[config.mk]
export PLATFORM = asap7
export DESIGN_NAME = alu_mul_seq_flat
export DESIGN_NICKNAME = d
export VERILOG_FILES = /design/src/rtl/alu_mul_seq_if.sv /design/src/rtl/alu_mul_seq.sv /design/src/flat_wrapper.sv
export SDC_FILE = /design/constraint.sdc
export NUM_CORES = 1
export LEC_CHECK = 0
export BUFFER_PORTS_ARGS = -buffer_cell BUFx2_ASAP7_75t_R
export CORE_MARGIN = 2.5
export CORE_UTILIZATION = 45
export CORNER = BC
export CTS_BUF_LIST = BUFx4_ASAP7_75t_R BUFx8_ASAP7_75t_R
export DETAILED_ROUTE_END_ITERATION = 8
export PLACE_DENSITY = 0.72
export RECOVER_POWER = 25
export SLEW_MARGIN = 20
export SYNTH_ARGS = -nofsm -noshare
export SYNTH_HDL_FRONTEND = slang
export SYNTH_SLANG_ARGS = --single-unit
[constraint.sdc]
# times in ps, capacitances in fF
create_clock -name clk -period 215 [get_ports clk]
set_clock_uncertainty 10 [all_clocks]
set_input_delay 21.5 -clock clk [delete_from_list [all_inputs] [get_ports clk]]
set_output_delay 21.5 -clock clk [all_outputs]
set_load 1 [all_outputs]
[src/rtl/alu_mul_seq_if.sv]
// Request/result and ALU-drive bundle for the shift-add multiply sequencer.
// Latency: n/a (wires only).
// Backpressure: none; start is a level request that is only honoured in IDLE.
interface alu_mul_seq_if #(
  parameter int WIDTH = 64
);
  // request side
  logic             start;
  logic [WIDTH-1:0] op_a;
  logic [WIDTH-1:0] op_b;
  // result side
  logic             busy;
  logic             done;
  logic [WIDTH-1:0] product;
  logic             carry;
  // ALU drive
  logic [WIDTH-1:0] alu_a;
  logic [WIDTH-1:0] alu_b;
  logic [4:0]       alu_fs;
  logic             alu_c0;
  // ALU return, {v,c,n,z}
  logic [WIDTH-1:0] alu_out;
  logic [3:0]       alu_status;

  // Requester plus ALU side: issues operands, returns ALU results.
  modport master (
    output start, op_a, op_b, alu_out, alu_status,
    input  busy, done, product, carry, alu_a, alu_b, alu_fs, alu_c0
  );

  // Sequencer side.
  modport slave (
    input  start, op_a, op_b, alu_out, alu_status,
    output busy, done, product, carry, alu_a, alu_b, alu_fs, alu_c0
  );
endinterface

[src/rtl/alu_mul_seq.sv]
// Iterative shift-add multiplier borrowing the shared 64-bit ALU, one ALU op per cycle.
// Latency: 1 + 3 per set bit + 2 per clear bit of op_b up to its highest set bit (1..193 cycles).
// Backpressure: busy high outside IDLE; start while busy is dropped, product held until next start.
module alu_mul_seq #(
  parameter int WIDTH = 64,
  parameter int CNT_W = 6
) (
  input  logic           clk,
  input  logic           rst_n,
  alu_mul_seq_if.slave   bus
);

  // ALU function-select encodings used by this sequencer
  localparam logic [4:0] FS_NOP = 5'b00000;
  localparam logic [4:0] FS_ADD = 5'b01000;
  localparam logic [4:0] FS_SHL = 5'b10000;
  localparam logic [4:0] FS_SHR = 5'b10100;

  // ALU status bit positions, {v,c,n,z}
  localparam int ST_C = 2;
  localparam int ST_Z = 0;

  localparam logic [CNT_W-1:0] LAST_BIT = CNT_W'(WIDTH - 1);

  typedef enum logic [2:0] {
    S_IDLE = 3'd0,
    S_ADD  = 3'd1,
    S_SHL  = 3'd2,
    S_SHR  = 3'd3,
    S_DONE = 3'd4
  } state_t;

  state_t           state;
  state_t           state_nxt;

  logic [WIDTH-1:0] m_reg;     // multiplicand, shifted left each bit
  logic [WIDTH-1:0] q_reg;     // multiplier, shifted right each bit
  logic [WIDTH-1:0] p_reg;     // partial product
  logic [CNT_W-1:0] cnt;       // index of the multiplier bit being processed
  logic [WIDTH-1:0] product_reg;
  logic             carry_reg;

  logic             accept;
  logic             last_shift;

  // A request is taken only from IDLE; anything else is ignored.
  assign accept = (state == S_IDLE) && bus.start;

  // Stop shifting once the multiplier has run out of set bits, or all bits are spent.
  assign last_shift = bus.alu_status[ST_Z] || (cnt == LAST_BIT);

  // State register.
  always_ff @(posedge clk or negedge rst_n) begin
    if (!rst_n) begin
      state <= S_IDLE;
    end else begin
      state <= state_nxt;
    end
  end

  // Next-state decode: ADD only for set multiplier bits, every bit gets SHL then SHR.
  always_comb begin
    state_nxt = state;
    case (state)
      S_IDLE: begin
        if (bus.start) begin
          if (bus.op_b == '0) begin
            state_nxt = S_DONE;
          end else if (bus.op_b[0]) begin
            state_nxt = S_ADD;
          end else begin
            state_nxt = S_SHL;
          end
        end
      end
      S_ADD:  state_nxt = S_SHL;
      S_SHL:  state_nxt = S_SHR;
      S_SHR: begin
        if (last_shift) begin
          state_nxt = S_DONE;
        end else if (bus.alu_out[0]) begin
          state_nxt = S_ADD;
        end else begin
          state_nxt = S_SHL;
        end
      end
      S_DONE: state_nxt = S_IDLE;
      default: state_nxt = S_IDLE;
    endcase
  end

  // Output decode: ALU operands/function from state and working registers, plus status flags.
  always_comb begin
    bus.alu_a  = '0;
    bus.alu_b  = '0;
    bus.alu_fs = FS_NOP;
    bus.alu_c0 = 1'b0;
    bus.busy   = (state != S_IDLE);
    bus.done   = (state == S_DONE);
    case (state)
      S_ADD: begin
        bus.alu_a  = p_reg;
        bus.alu_b  = m_reg;
        bus.alu_fs = FS_ADD;
      end
      S_SHL: begin
        bus.alu_a  = m_reg;
        bus.alu_b  = WIDTH'(1);
        bus.alu_fs = FS_SHL;
      end
      S_SHR: begin
        bus.alu_a  = q_reg;
        bus.alu_b  = WIDTH'(1);
        bus.alu_fs = FS_SHR;
      end
      default: begin
        bus.alu_a  = '0;
        bus.alu_b  = '0;
        bus.alu_fs = FS_NOP;
      end
    endcase
  end

  // Working registers: capture operands on accept, then write back the ALU result of each op.
  always_ff @(posedge clk or negedge rst_n) begin
    if (!rst_n) begin
      m_reg     <= '0;
      q_reg     <= '0;
      p_reg     <= '0;
      cnt       <= '0;
      carry_reg <= 1'b0;
    end else begin
      case (state)
        S_IDLE: begin
          if (accept) begin
            m_reg     <= bus.op_a;
            q_reg     <= bus.op_b;
            p_reg     <= '0;
            cnt       <= '0;
            carry_reg <= 1'b0;
          end
        end
        S_ADD: begin
          p_reg     <= bus.alu_out;
          // sticky: any wrap of the partial product is reported
          carry_reg <= carry_reg | bus.alu_status[ST_C];
        end
        S_SHL: begin
          m_reg <= bus.alu_out;
        end
        S_SHR: begin
          q_reg <= bus.alu_out;
          if (!last_shift) begin
            cnt <= cnt + 1'b1;
          end
        end
        default: begin
          m_reg <= m_reg;
        end
      endcase
    end
  end

  // Result register: loaded on the edge entering DONE so it is valid alongside the done pulse.
  always_ff @(posedge clk or negedge rst_n) begin
    if (!rst_n) begin
      product_reg <= '0;
    end else if (state_nxt == S_DONE && state != S_DONE) begin
      // a zero multiplier goes straight from IDLE, where p_reg still holds the old result
      product_reg <= (state == S_IDLE) ? '0 : p_reg;
    end
  end

  assign bus.product = product_reg;
  assign bus.carry   = carry_reg;

endmodule
[src/flat_wrapper.sv]
// flat-port wrapper written by rule: the top's interface ports become plain ports
module alu_mul_seq_flat 
#(
  parameter int WIDTH = 64,
  parameter int CNT_W = 6
)
  (clk, rst_n, bus_start, bus_op_a, bus_op_b, bus_alu_out, bus_alu_status, bus_busy, bus_done, bus_product, bus_carry, bus_alu_a, bus_alu_b, bus_alu_fs, bus_alu_c0);
  alu_mul_seq_if #(.WIDTH(WIDTH)) bus_i ();
  input  logic clk;
  input  logic rst_n;
  input wire logic [$bits(bus_i.start)-1:0] bus_start;
  input wire logic [$bits(bus_i.op_a)-1:0] bus_op_a;
  input wire logic [$bits(bus_i.op_b)-1:0] bus_op_b;
  input wire logic [$bits(bus_i.alu_out)-1:0] bus_alu_out;
  input wire logic [$bits(bus_i.alu_status)-1:0] bus_alu_status;
  output wire logic [$bits(bus_i.busy)-1:0] bus_busy;
  output wire logic [$bits(bus_i.done)-1:0] bus_done;
  output wire logic [$bits(bus_i.product)-1:0] bus_product;
  output wire logic [$bits(bus_i.carry)-1:0] bus_carry;
  output wire logic [$bits(bus_i.alu_a)-1:0] bus_alu_a;
  output wire logic [$bits(bus_i.alu_b)-1:0] bus_alu_b;
  output wire logic [$bits(bus_i.alu_fs)-1:0] bus_alu_fs;
  output wire logic [$bits(bus_i.alu_c0)-1:0] bus_alu_c0;
  assign bus_i.start = bus_start;
  assign bus_i.op_a = bus_op_a;
  assign bus_i.op_b = bus_op_b;
  assign bus_i.alu_out = bus_alu_out;
  assign bus_i.alu_status = bus_alu_status;
  assign bus_busy = bus_i.busy;
  assign bus_done = bus_i.done;
  assign bus_product = bus_i.product;
  assign bus_carry = bus_i.carry;
  assign bus_alu_a = bus_i.alu_a;
  assign bus_alu_b = bus_i.alu_b;
  assign bus_alu_fs = bus_i.alu_fs;
  assign bus_alu_c0 = bus_i.alu_c0;
  alu_mul_seq #(.WIDTH(WIDTH), .CNT_W(CNT_W)) u_core (.clk(clk), .rst_n(rst_n), .bus(bus_i));
endmodule
==> results.py, run 1 <==
metrics = {
    "outcome": {
        "status": "finished with violations",
        "violations": "negative setup slack",
    },
    "clocking": {
        "clk_latency_ps": 66,
        "clk_pin_slew_ps": 12,
        "htree_levels": 1,
        "clockBufferDepth": 3,
        "cts_buffers": 31,
        "cts.sinks": 266,
        "root_buffer": "BUFx8",
        "cts_tree": "done",
    },
    "synthesis": {
        "syn_area_per_cell_sq_um": 0.135,
        "synth-compound-area-share_pct": 28.3,
        "synthAdderAreaFrac_pct": 0,
        "netlist_instances": 1648,
        "yosys_warnings": 1,
        "synthSimpleGateAreaFrac_pct": 14.8,
        "ys_seq_area_share_pct": 45.3,
        "synthesis.area_sq_um": 222,
        "ys_seq_elements": 266,
        "synth_comb_area_leader": "compound AO/OA/AOI/OAI gates",
        "yosysUniqueCellTypes": 29,
        "synth_xor_area_share_pct": 0,
    },
    "global_routing": {
        "grt_pass1_vias": 20208,
        "grt-ovfl-total": 0,
        "grt_pass1_wl_microns": 12000,
        "grt_max_degree": 50,
        "grt_usage_pct": 12.9,
    },
    "finish": {
        "antennaDiodeCount": 0,
        "final_cell_mix": "870 x BUFx2, 328 x INVx1, 266 x DFFASRHQNx1, 266 x TIEHIx1, 193 x OA211x2",
        "finalInstanceArea_sq_um": 349,
        "instances_no_fill": 3185,
        "multi_input_area_sq_um": 100,
        "final_common_cell": "BUFx2",
        "layout.nets": 3202,
        "seq_area_sq_um": 101,
        "drive_above_1_share_pct": 55.0,
        "syn_to_final_growth_pct": 56.9,
        "fillers": 2016,
    },
    "route": {
        "first_pass_iters": 6,
        "final_antenna_net_count": 0,
        "routed_wl_microns": 8920,
        "viasPerCell": 7.20,
        "drc": 0,
        "wl_per_cell_microns": 2.80,
        "vias": 22929,
        "drt-initial-drc-count": 603,
    },
    "setup_path": {
        "critical_path.cell_chain": "BUFx3 -> BUFx3 -> BUFx4f -> OA21x2 -> BUFx3",
        "worst_setup_path_start_kind": "flip-flop",
        "required_ps": 184,
        "cpPeakStageDelay_ps": 43,
        "cp-end-kind": "output pin",
        "cp_common_cell": "BUFx3",
        "critPathMaxFanout": 37,
        "ff2ff_setup_slack_ps": -55,
        "slowest_stage": "DFFASRHQNx1",
        "critPathArrivalTime_ps": 251,
        "critPathKind": "reg2out",
    },
    "place": {
        "dp.cells": 2444,
        "io_buffers": 394,
        "dpl_cell_area_sq_um": 270,
        "place_hpwl_microns": 5430,
        "gp_routability_congestion": 0.583,
        "pre_cts_slack_ps": -9.16,
    },
    "sta": {
        "relSlewSlack_pct": 54.9,
        "period_needed_ps": 283,
        "hold_ws_ps": 1.68,
        "setup-violations-final": 395,
        "rsz0062_at_grt": "yes",
        "tns_ps": -15666,
        "fin_ws_ps": -67.7,
        "tightest_slew_ps": 144,
        "slew_viol_final": 0,
        "hold_viol_final": 0,
        "timing.final.crit_share_pct": 131,
        "max_freq_ghz": 3.54,
    },
    "die": {
        "core_sq_um": 485,
        "chipHeight_microns": 27.2,
        "io_pins": 400,
        "row_count": 81,
        "initial_utilization_pct": 45.8,
        "die_x_microns": 27.2,
        "die_area_sq_um": 742,
    },
    "pwr": {
        "total_leakage_power_uw": 0.198,
        "powerDensity_nw_per_um2": 42800,
        "peakVddDrop_mv": 15.1,
    },
    "hold_path": {
        "hold_path.class": "in2reg",
    },
    "job": {
        "cap_violations": 0,
    },
}
==> worst max-delay path, delay by kind of cell, from the launching register on <==
family / cells / cell delay (ps)
compound gates: 1 / 31
buf+inv: 4 / 72
flops: 1 / 43
==> area by class of cell <==
class / count / share of cell area [%]
timing repair buffer: 1193 / 31.2
sequential: 266 / 28.9
multi-input combinational: 907 / 28.7
inverter: 335 / 4.25
tie: 269 / 3.37
clock buffer: 46 / 2.12
tap: 162 / 1.35
clock inverter: 7 / 0.117
==> report_power, final <==
| group | leakage, uW | switching (uW) | internal [uW] |
|---|---|---|---|
| combinational | 0.161 | 4220 | 5300 |
| clock | 0.00655 | 697 | 880 |
| sequential | 0.0304 | 719 | 3110 |
| total | 0.198 | 5630 | 9290 |
==> cells in the mapped netlist <==
master	n	share of area, %
AND2x2	66	2.6
AND3x1	70	2.8
AND4x1	3	0.14
AO21x1	10	0.39
AO221x1	2	0.13
AO22x1	64	3.8
AO32x1	1	0.052
AOI21x1	66	3.5
BUFx2	115	3.8
BUFx3	16	0.63
BUFx4f	1	0.052
BUFx6f	8	0.52
DFFASRHQNx1	266	45
INVx1	332	6.5
INVx2	2	0.052
INVx4	1	0.039
NAND2x1	199	7.8
NOR2x1	11	0.43
OA211x2	193	10
OA21x2	129	5.9
OAI21x1	4	0.21
OAI22x1	64	4.2
OR2x2	3	0.12
OR3x1	2	0.079
OR3x2	1	0.046
OR4x1	16	0.73
OR5x1	1	0.052
TIEHIx1	1	0.020
TIELOx1	1	0.020
==> cell families (layout without fill, tap and decap cells) <==
group                  after synthesis  after routing
flip-flops                         266            266
buffers and inverters              475           1581
AND/OR/NAND/NOR                    372            374
other                                2            269
AO/OA/AOI/OAI                      533            533
==> metal layers <==
layer	track usage (%)	wire [microns]	part of all wire (%)	vias to the layer above
M7	0	0	0	-
M1	-	-	-	7903
M5	4.24	474	5.3	2
M4	5.27	1520	17	375
M2	26.4	2530	28	12172
M6	0	0	0	2
M3	27.0	4390	49	2475
==> stage by stage <==
step                total power [uW]  utilization [%]
finish                         14900             71.9
global route                   15300             71.9
CTS                            13800             67.8
detailed placement             11100             55.6
global placement               11000             55.6
floorplan                       9070                -
==> path summary, 6_finish.rpt <==
| check | from | endpoint | depth (start not counted) |
|---|---|---|---|
| min in group asynchronous | rst_n | u_core.p_reg[49] | 5 |
| min reg2reg | u_core.p_reg[41] | u_core.bus.product[41] | 1 |
| max reg2reg | u_core.state[1] | u_core.q_reg[51] | 12 |
| max in group asynchronous | rst_n | u_core.q_reg[0] | 5 |
| min | bus_op_b[1] | u_core.q_reg[1] | 6 |
| max | u_core.state[2] | bus_alu_a[33] | 5 |
==> what timing repair did <==
item	CTS	global route
cloned	14	29
endpoints found under the hold margin	291	62
setup buffers	32	45
hold buffers	510	69
endpoints found under the setup margin	248	365
resized for setup	250	187
pin swaps	33	87
Power figures use the tool's default switching activity.
==> inputs of run 2 (changes only) <==
--- a/config.mk
+++ b/config.mk
@@ -6,12 +6,14 @@
 export NUM_CORES = 1
 export LEC_CHECK = 0
 export BUFFER_PORTS_ARGS = -buffer_cell BUFx2_ASAP7_75t_R
-export CORE_MARGIN = 2.5
-export CORE_UTILIZATION = 45
+export CELL_PAD_IN_SITES_DETAIL_PLACEMENT = 1
+export CELL_PAD_IN_SITES_GLOBAL_PLACEMENT = 2
+export CORE_MARGIN = 1
+export CORE_UTILIZATION = 33
 export CORNER = BC
 export CTS_BUF_LIST = BUFx4_ASAP7_75t_R BUFx8_ASAP7_75t_R
 export DETAILED_ROUTE_END_ITERATION = 8
-export PLACE_DENSITY = 0.72
+export PLACE_DENSITY_LB_ADDON = 0.1
 export RECOVER_POWER = 25
 export SLEW_MARGIN = 20
 export SYNTH_ARGS = -nofsm -noshare
==> run 2 against run 1 <==
The run still ends with negative setup slack unresolved; via count is 3.1% lower; setup slack better by 8.8 ps; die area up 5.4%; sequential power hardly changed; sequential share of layout area down 0.34 points; wire length grew 2.0%; count of clock-buffer cells in the layout grew 9; worst hold slack better by 2.7 ps.
==> results.py, run 2 (same netlist as run 1, synthesis figures left out) <==
metrics = {
    "setup_path": {
        "reg2reg_from": "u_core.state[1]",
        "critical_path.cell_chain": "BUFx6f -> BUFx3 -> BUFx6f -> BUFx6f -> OR3x2 -> BUFx6f -> BUFx12f -> OA211x2 -> INVx1 -> OA21x2",
        "critPathArrivalTime_ps": 312,
        "slowest_stage": "DFFASRHQNx1",
        "worstRegToRegCells": 10,
        "cp-end-kind": "flip-flop",
        "cp_common_cell": "BUFx6f",
        "ff2ff_setup_slack_ps": -59,
        "worst_setup_path_start_kind": "flip-flop",
        "required_ps": 253,
        "cpPeakStageDelay_ps": 48,
        "r2r-end": "u_core.q_reg[9]",
        "critPathMaxFanout": 33,
        "critPathKind": "reg2reg",
    },
    "clocking": {
        "htree_levels": 2,
        "root_buffer": "BUFx8",
        "cts_buffers": 35,
        "clk_latency_ps": 64,
        "clockBufferDepth": 3,
        "cts.sinks": 266,
        "clk_pin_slew_ps": 11,
        "cts_tree": "done",
    },
    "sta": {
        "slew_viol_final": 0,
        "timing.final.crit_share_pct": 127,
        "hold_viol_final": 0,
        "relSlewSlack_pct": 50.8,
        "rsz0062_at_grt": "yes",
        "fin_ws_ps": -58.9,
        "setup-violations-final": 334,
        "tightest_slew_ps": 157,
        "max_freq_ghz": 3.65,
        "period_needed_ps": 274,
    },
    "finish": {
        "instances_no_fill": 3232,
        "final_cell_mix": "860 x BUFx2, 331 x INVx1, 266 x DFFASRHQNx1, 266 x TIEHIx1, 193 x OA211x2",
        "finalInstanceArea_sq_um": 353,
        "layout.nets": 3170,
        "syn_to_final_growth_pct": 58.8,
        "final_common_cell": "BUFx2",
        "antennaDiodeCount": 0,
        "drive_above_1_share_pct": 56.2,
        "fillers": 4825,
    },
    "die": {
        "chipHeight_microns": 28.0,
        "initial_utilization_pct": 33.5,
        "core_sq_um": 665,
        "row_count": 95,
        "die_area_sq_um": 782,
        "die_x_microns": 28.0,
        "io_pins": 400,
    },
    "route": {
        "first_pass_iters": 4,
        "wl_per_cell_microns": 2.81,
        "routed_wl_microns": 9090,
        "final_antenna_net_count": 0,
        "viasPerCell": 6.88,
        "drt-initial-drc-count": 411,
        "vias": 22225,
        "drc": 0,
    },
    "place": {
        "pre_cts_slack_ps": -14.9,
        "gp_routability_congestion": 0.565,
        "dpl_cell_area_sq_um": 270,
        "io_buffers": 394,
        "dp.cells": 2496,
        "place_hpwl_microns": 5370,
    },
    "global_routing": {
        "grt_pass1_vias": 20526,
        "grt_usage_pct": 12.9,
        "grt_max_degree": 43,
        "grt_pass1_wl_microns": 12500,
        "grt-ovfl-total": 0,
    },
    "pwr": {
        "powerDensity_nw_per_um2": 43300,
        "total_leakage_power_uw": 0.202,
        "peakVddDrop_mv": 12.1,
    },
    "outcome": {
        "status": "finished with violations",
        "violations": "negative setup slack",
    },
    "job": {
        "cap_violations": 0,
    },
    "hold_path": {
        "hold_path.class": "in2reg",
        "min_to": "u_core.q_reg[4]",
        "worstHoldStart": "bus_alu_out[4]",
        "holdPathStages": 5,
    },
}
[run 2: timing repair]
| item | in CTS | in global routing |
|---|---|---|
| pin swaps | 22 | 151 |
| setup buffers | 35 | 32 |
| hold buffers | 524 | 35 |
| gates resized for setup | 287 | 206 |
| gates cloned | 27 | 27 |
| endpoints found under the setup margin | 341 | 380 |
| endpoints found under the hold margin | 260 | 51 |
[run 2: worst max-delay path by stage]
stage / start / endpoint / slack [ps]
after detailed placement: u_core.state[1] / u_core.m_reg[1] / -15
final: u_core.state[1] / u_core.q_reg[9] / -59
after global routing: u_core.state[1] / u_core.q_reg[9] / -67
after floorplan: u_core.state[1] / u_core.m_reg[19] / -3
after CTS: u_core.state[1] / bus_alu_a[2] / -54
after global placement: u_core.state[1] / u_core.m_reg[0] / -13
[run 2: layout make-up]
class / instances / area (sq um) / share of cell area, %
clock buffer: 55 / 8.97 / 2.54
tap: 238 / 6.94 / 1.97
inverter: 335 / 14.8 / 4.20
sequential: 266 / 101 / 28.6
clock inverter: 5 / 0.292 / 0.0826
multi-input combinational: 908 / 104 / 29.4
timing repair inverter: 3 / 0.335 / 0.0950
timing repair buffer: 1153 / 105 / 29.8
tie: 269 / 11.8 / 3.33
[run 2: where the power goes]
part,total [uW],switching (uW),internal (uW)
logic,9670,4310,5360
clock network,1790,721,1070
registers,3840,726,3110
total,15300,5760,9530
[run 2: stage by stage]
step	total power [uW]	hold WS (ps)	util [%]	setup TNS [ps]
floorplan	9070	-5.40	-	-111
global placement	11000	14.0	40.6	-891
detailed placement	11000	13.3	40.6	-1346
CTS	14300	-13.3	50.5	-11579
global route	15800	-0.0406	53.1	-16639
finish	15300	4.38	53.1	-14986
[run 2: critical path, delay by kind of cell, from the launching register on]
kind | cells | cell delay, ps
and+or+nand+nor | 1 | 36
AOI/OAI and AO/OA | 2 | 49
buffers and inverters | 7 | 103
DFF | 1 | 48
[run 2: layer usage]
metal / vias up / GRT usage, % / routed length, microns
M6: 0 / 0 / 0
M2: 12614 / 29.5 / 3330
M3: 1480 / 26.5 / 4500
M5: 0 / 3.28 / 325
M7: - / 0 / 0
M4: 287 / 3.70 / 938
M1: 7844 / - / -
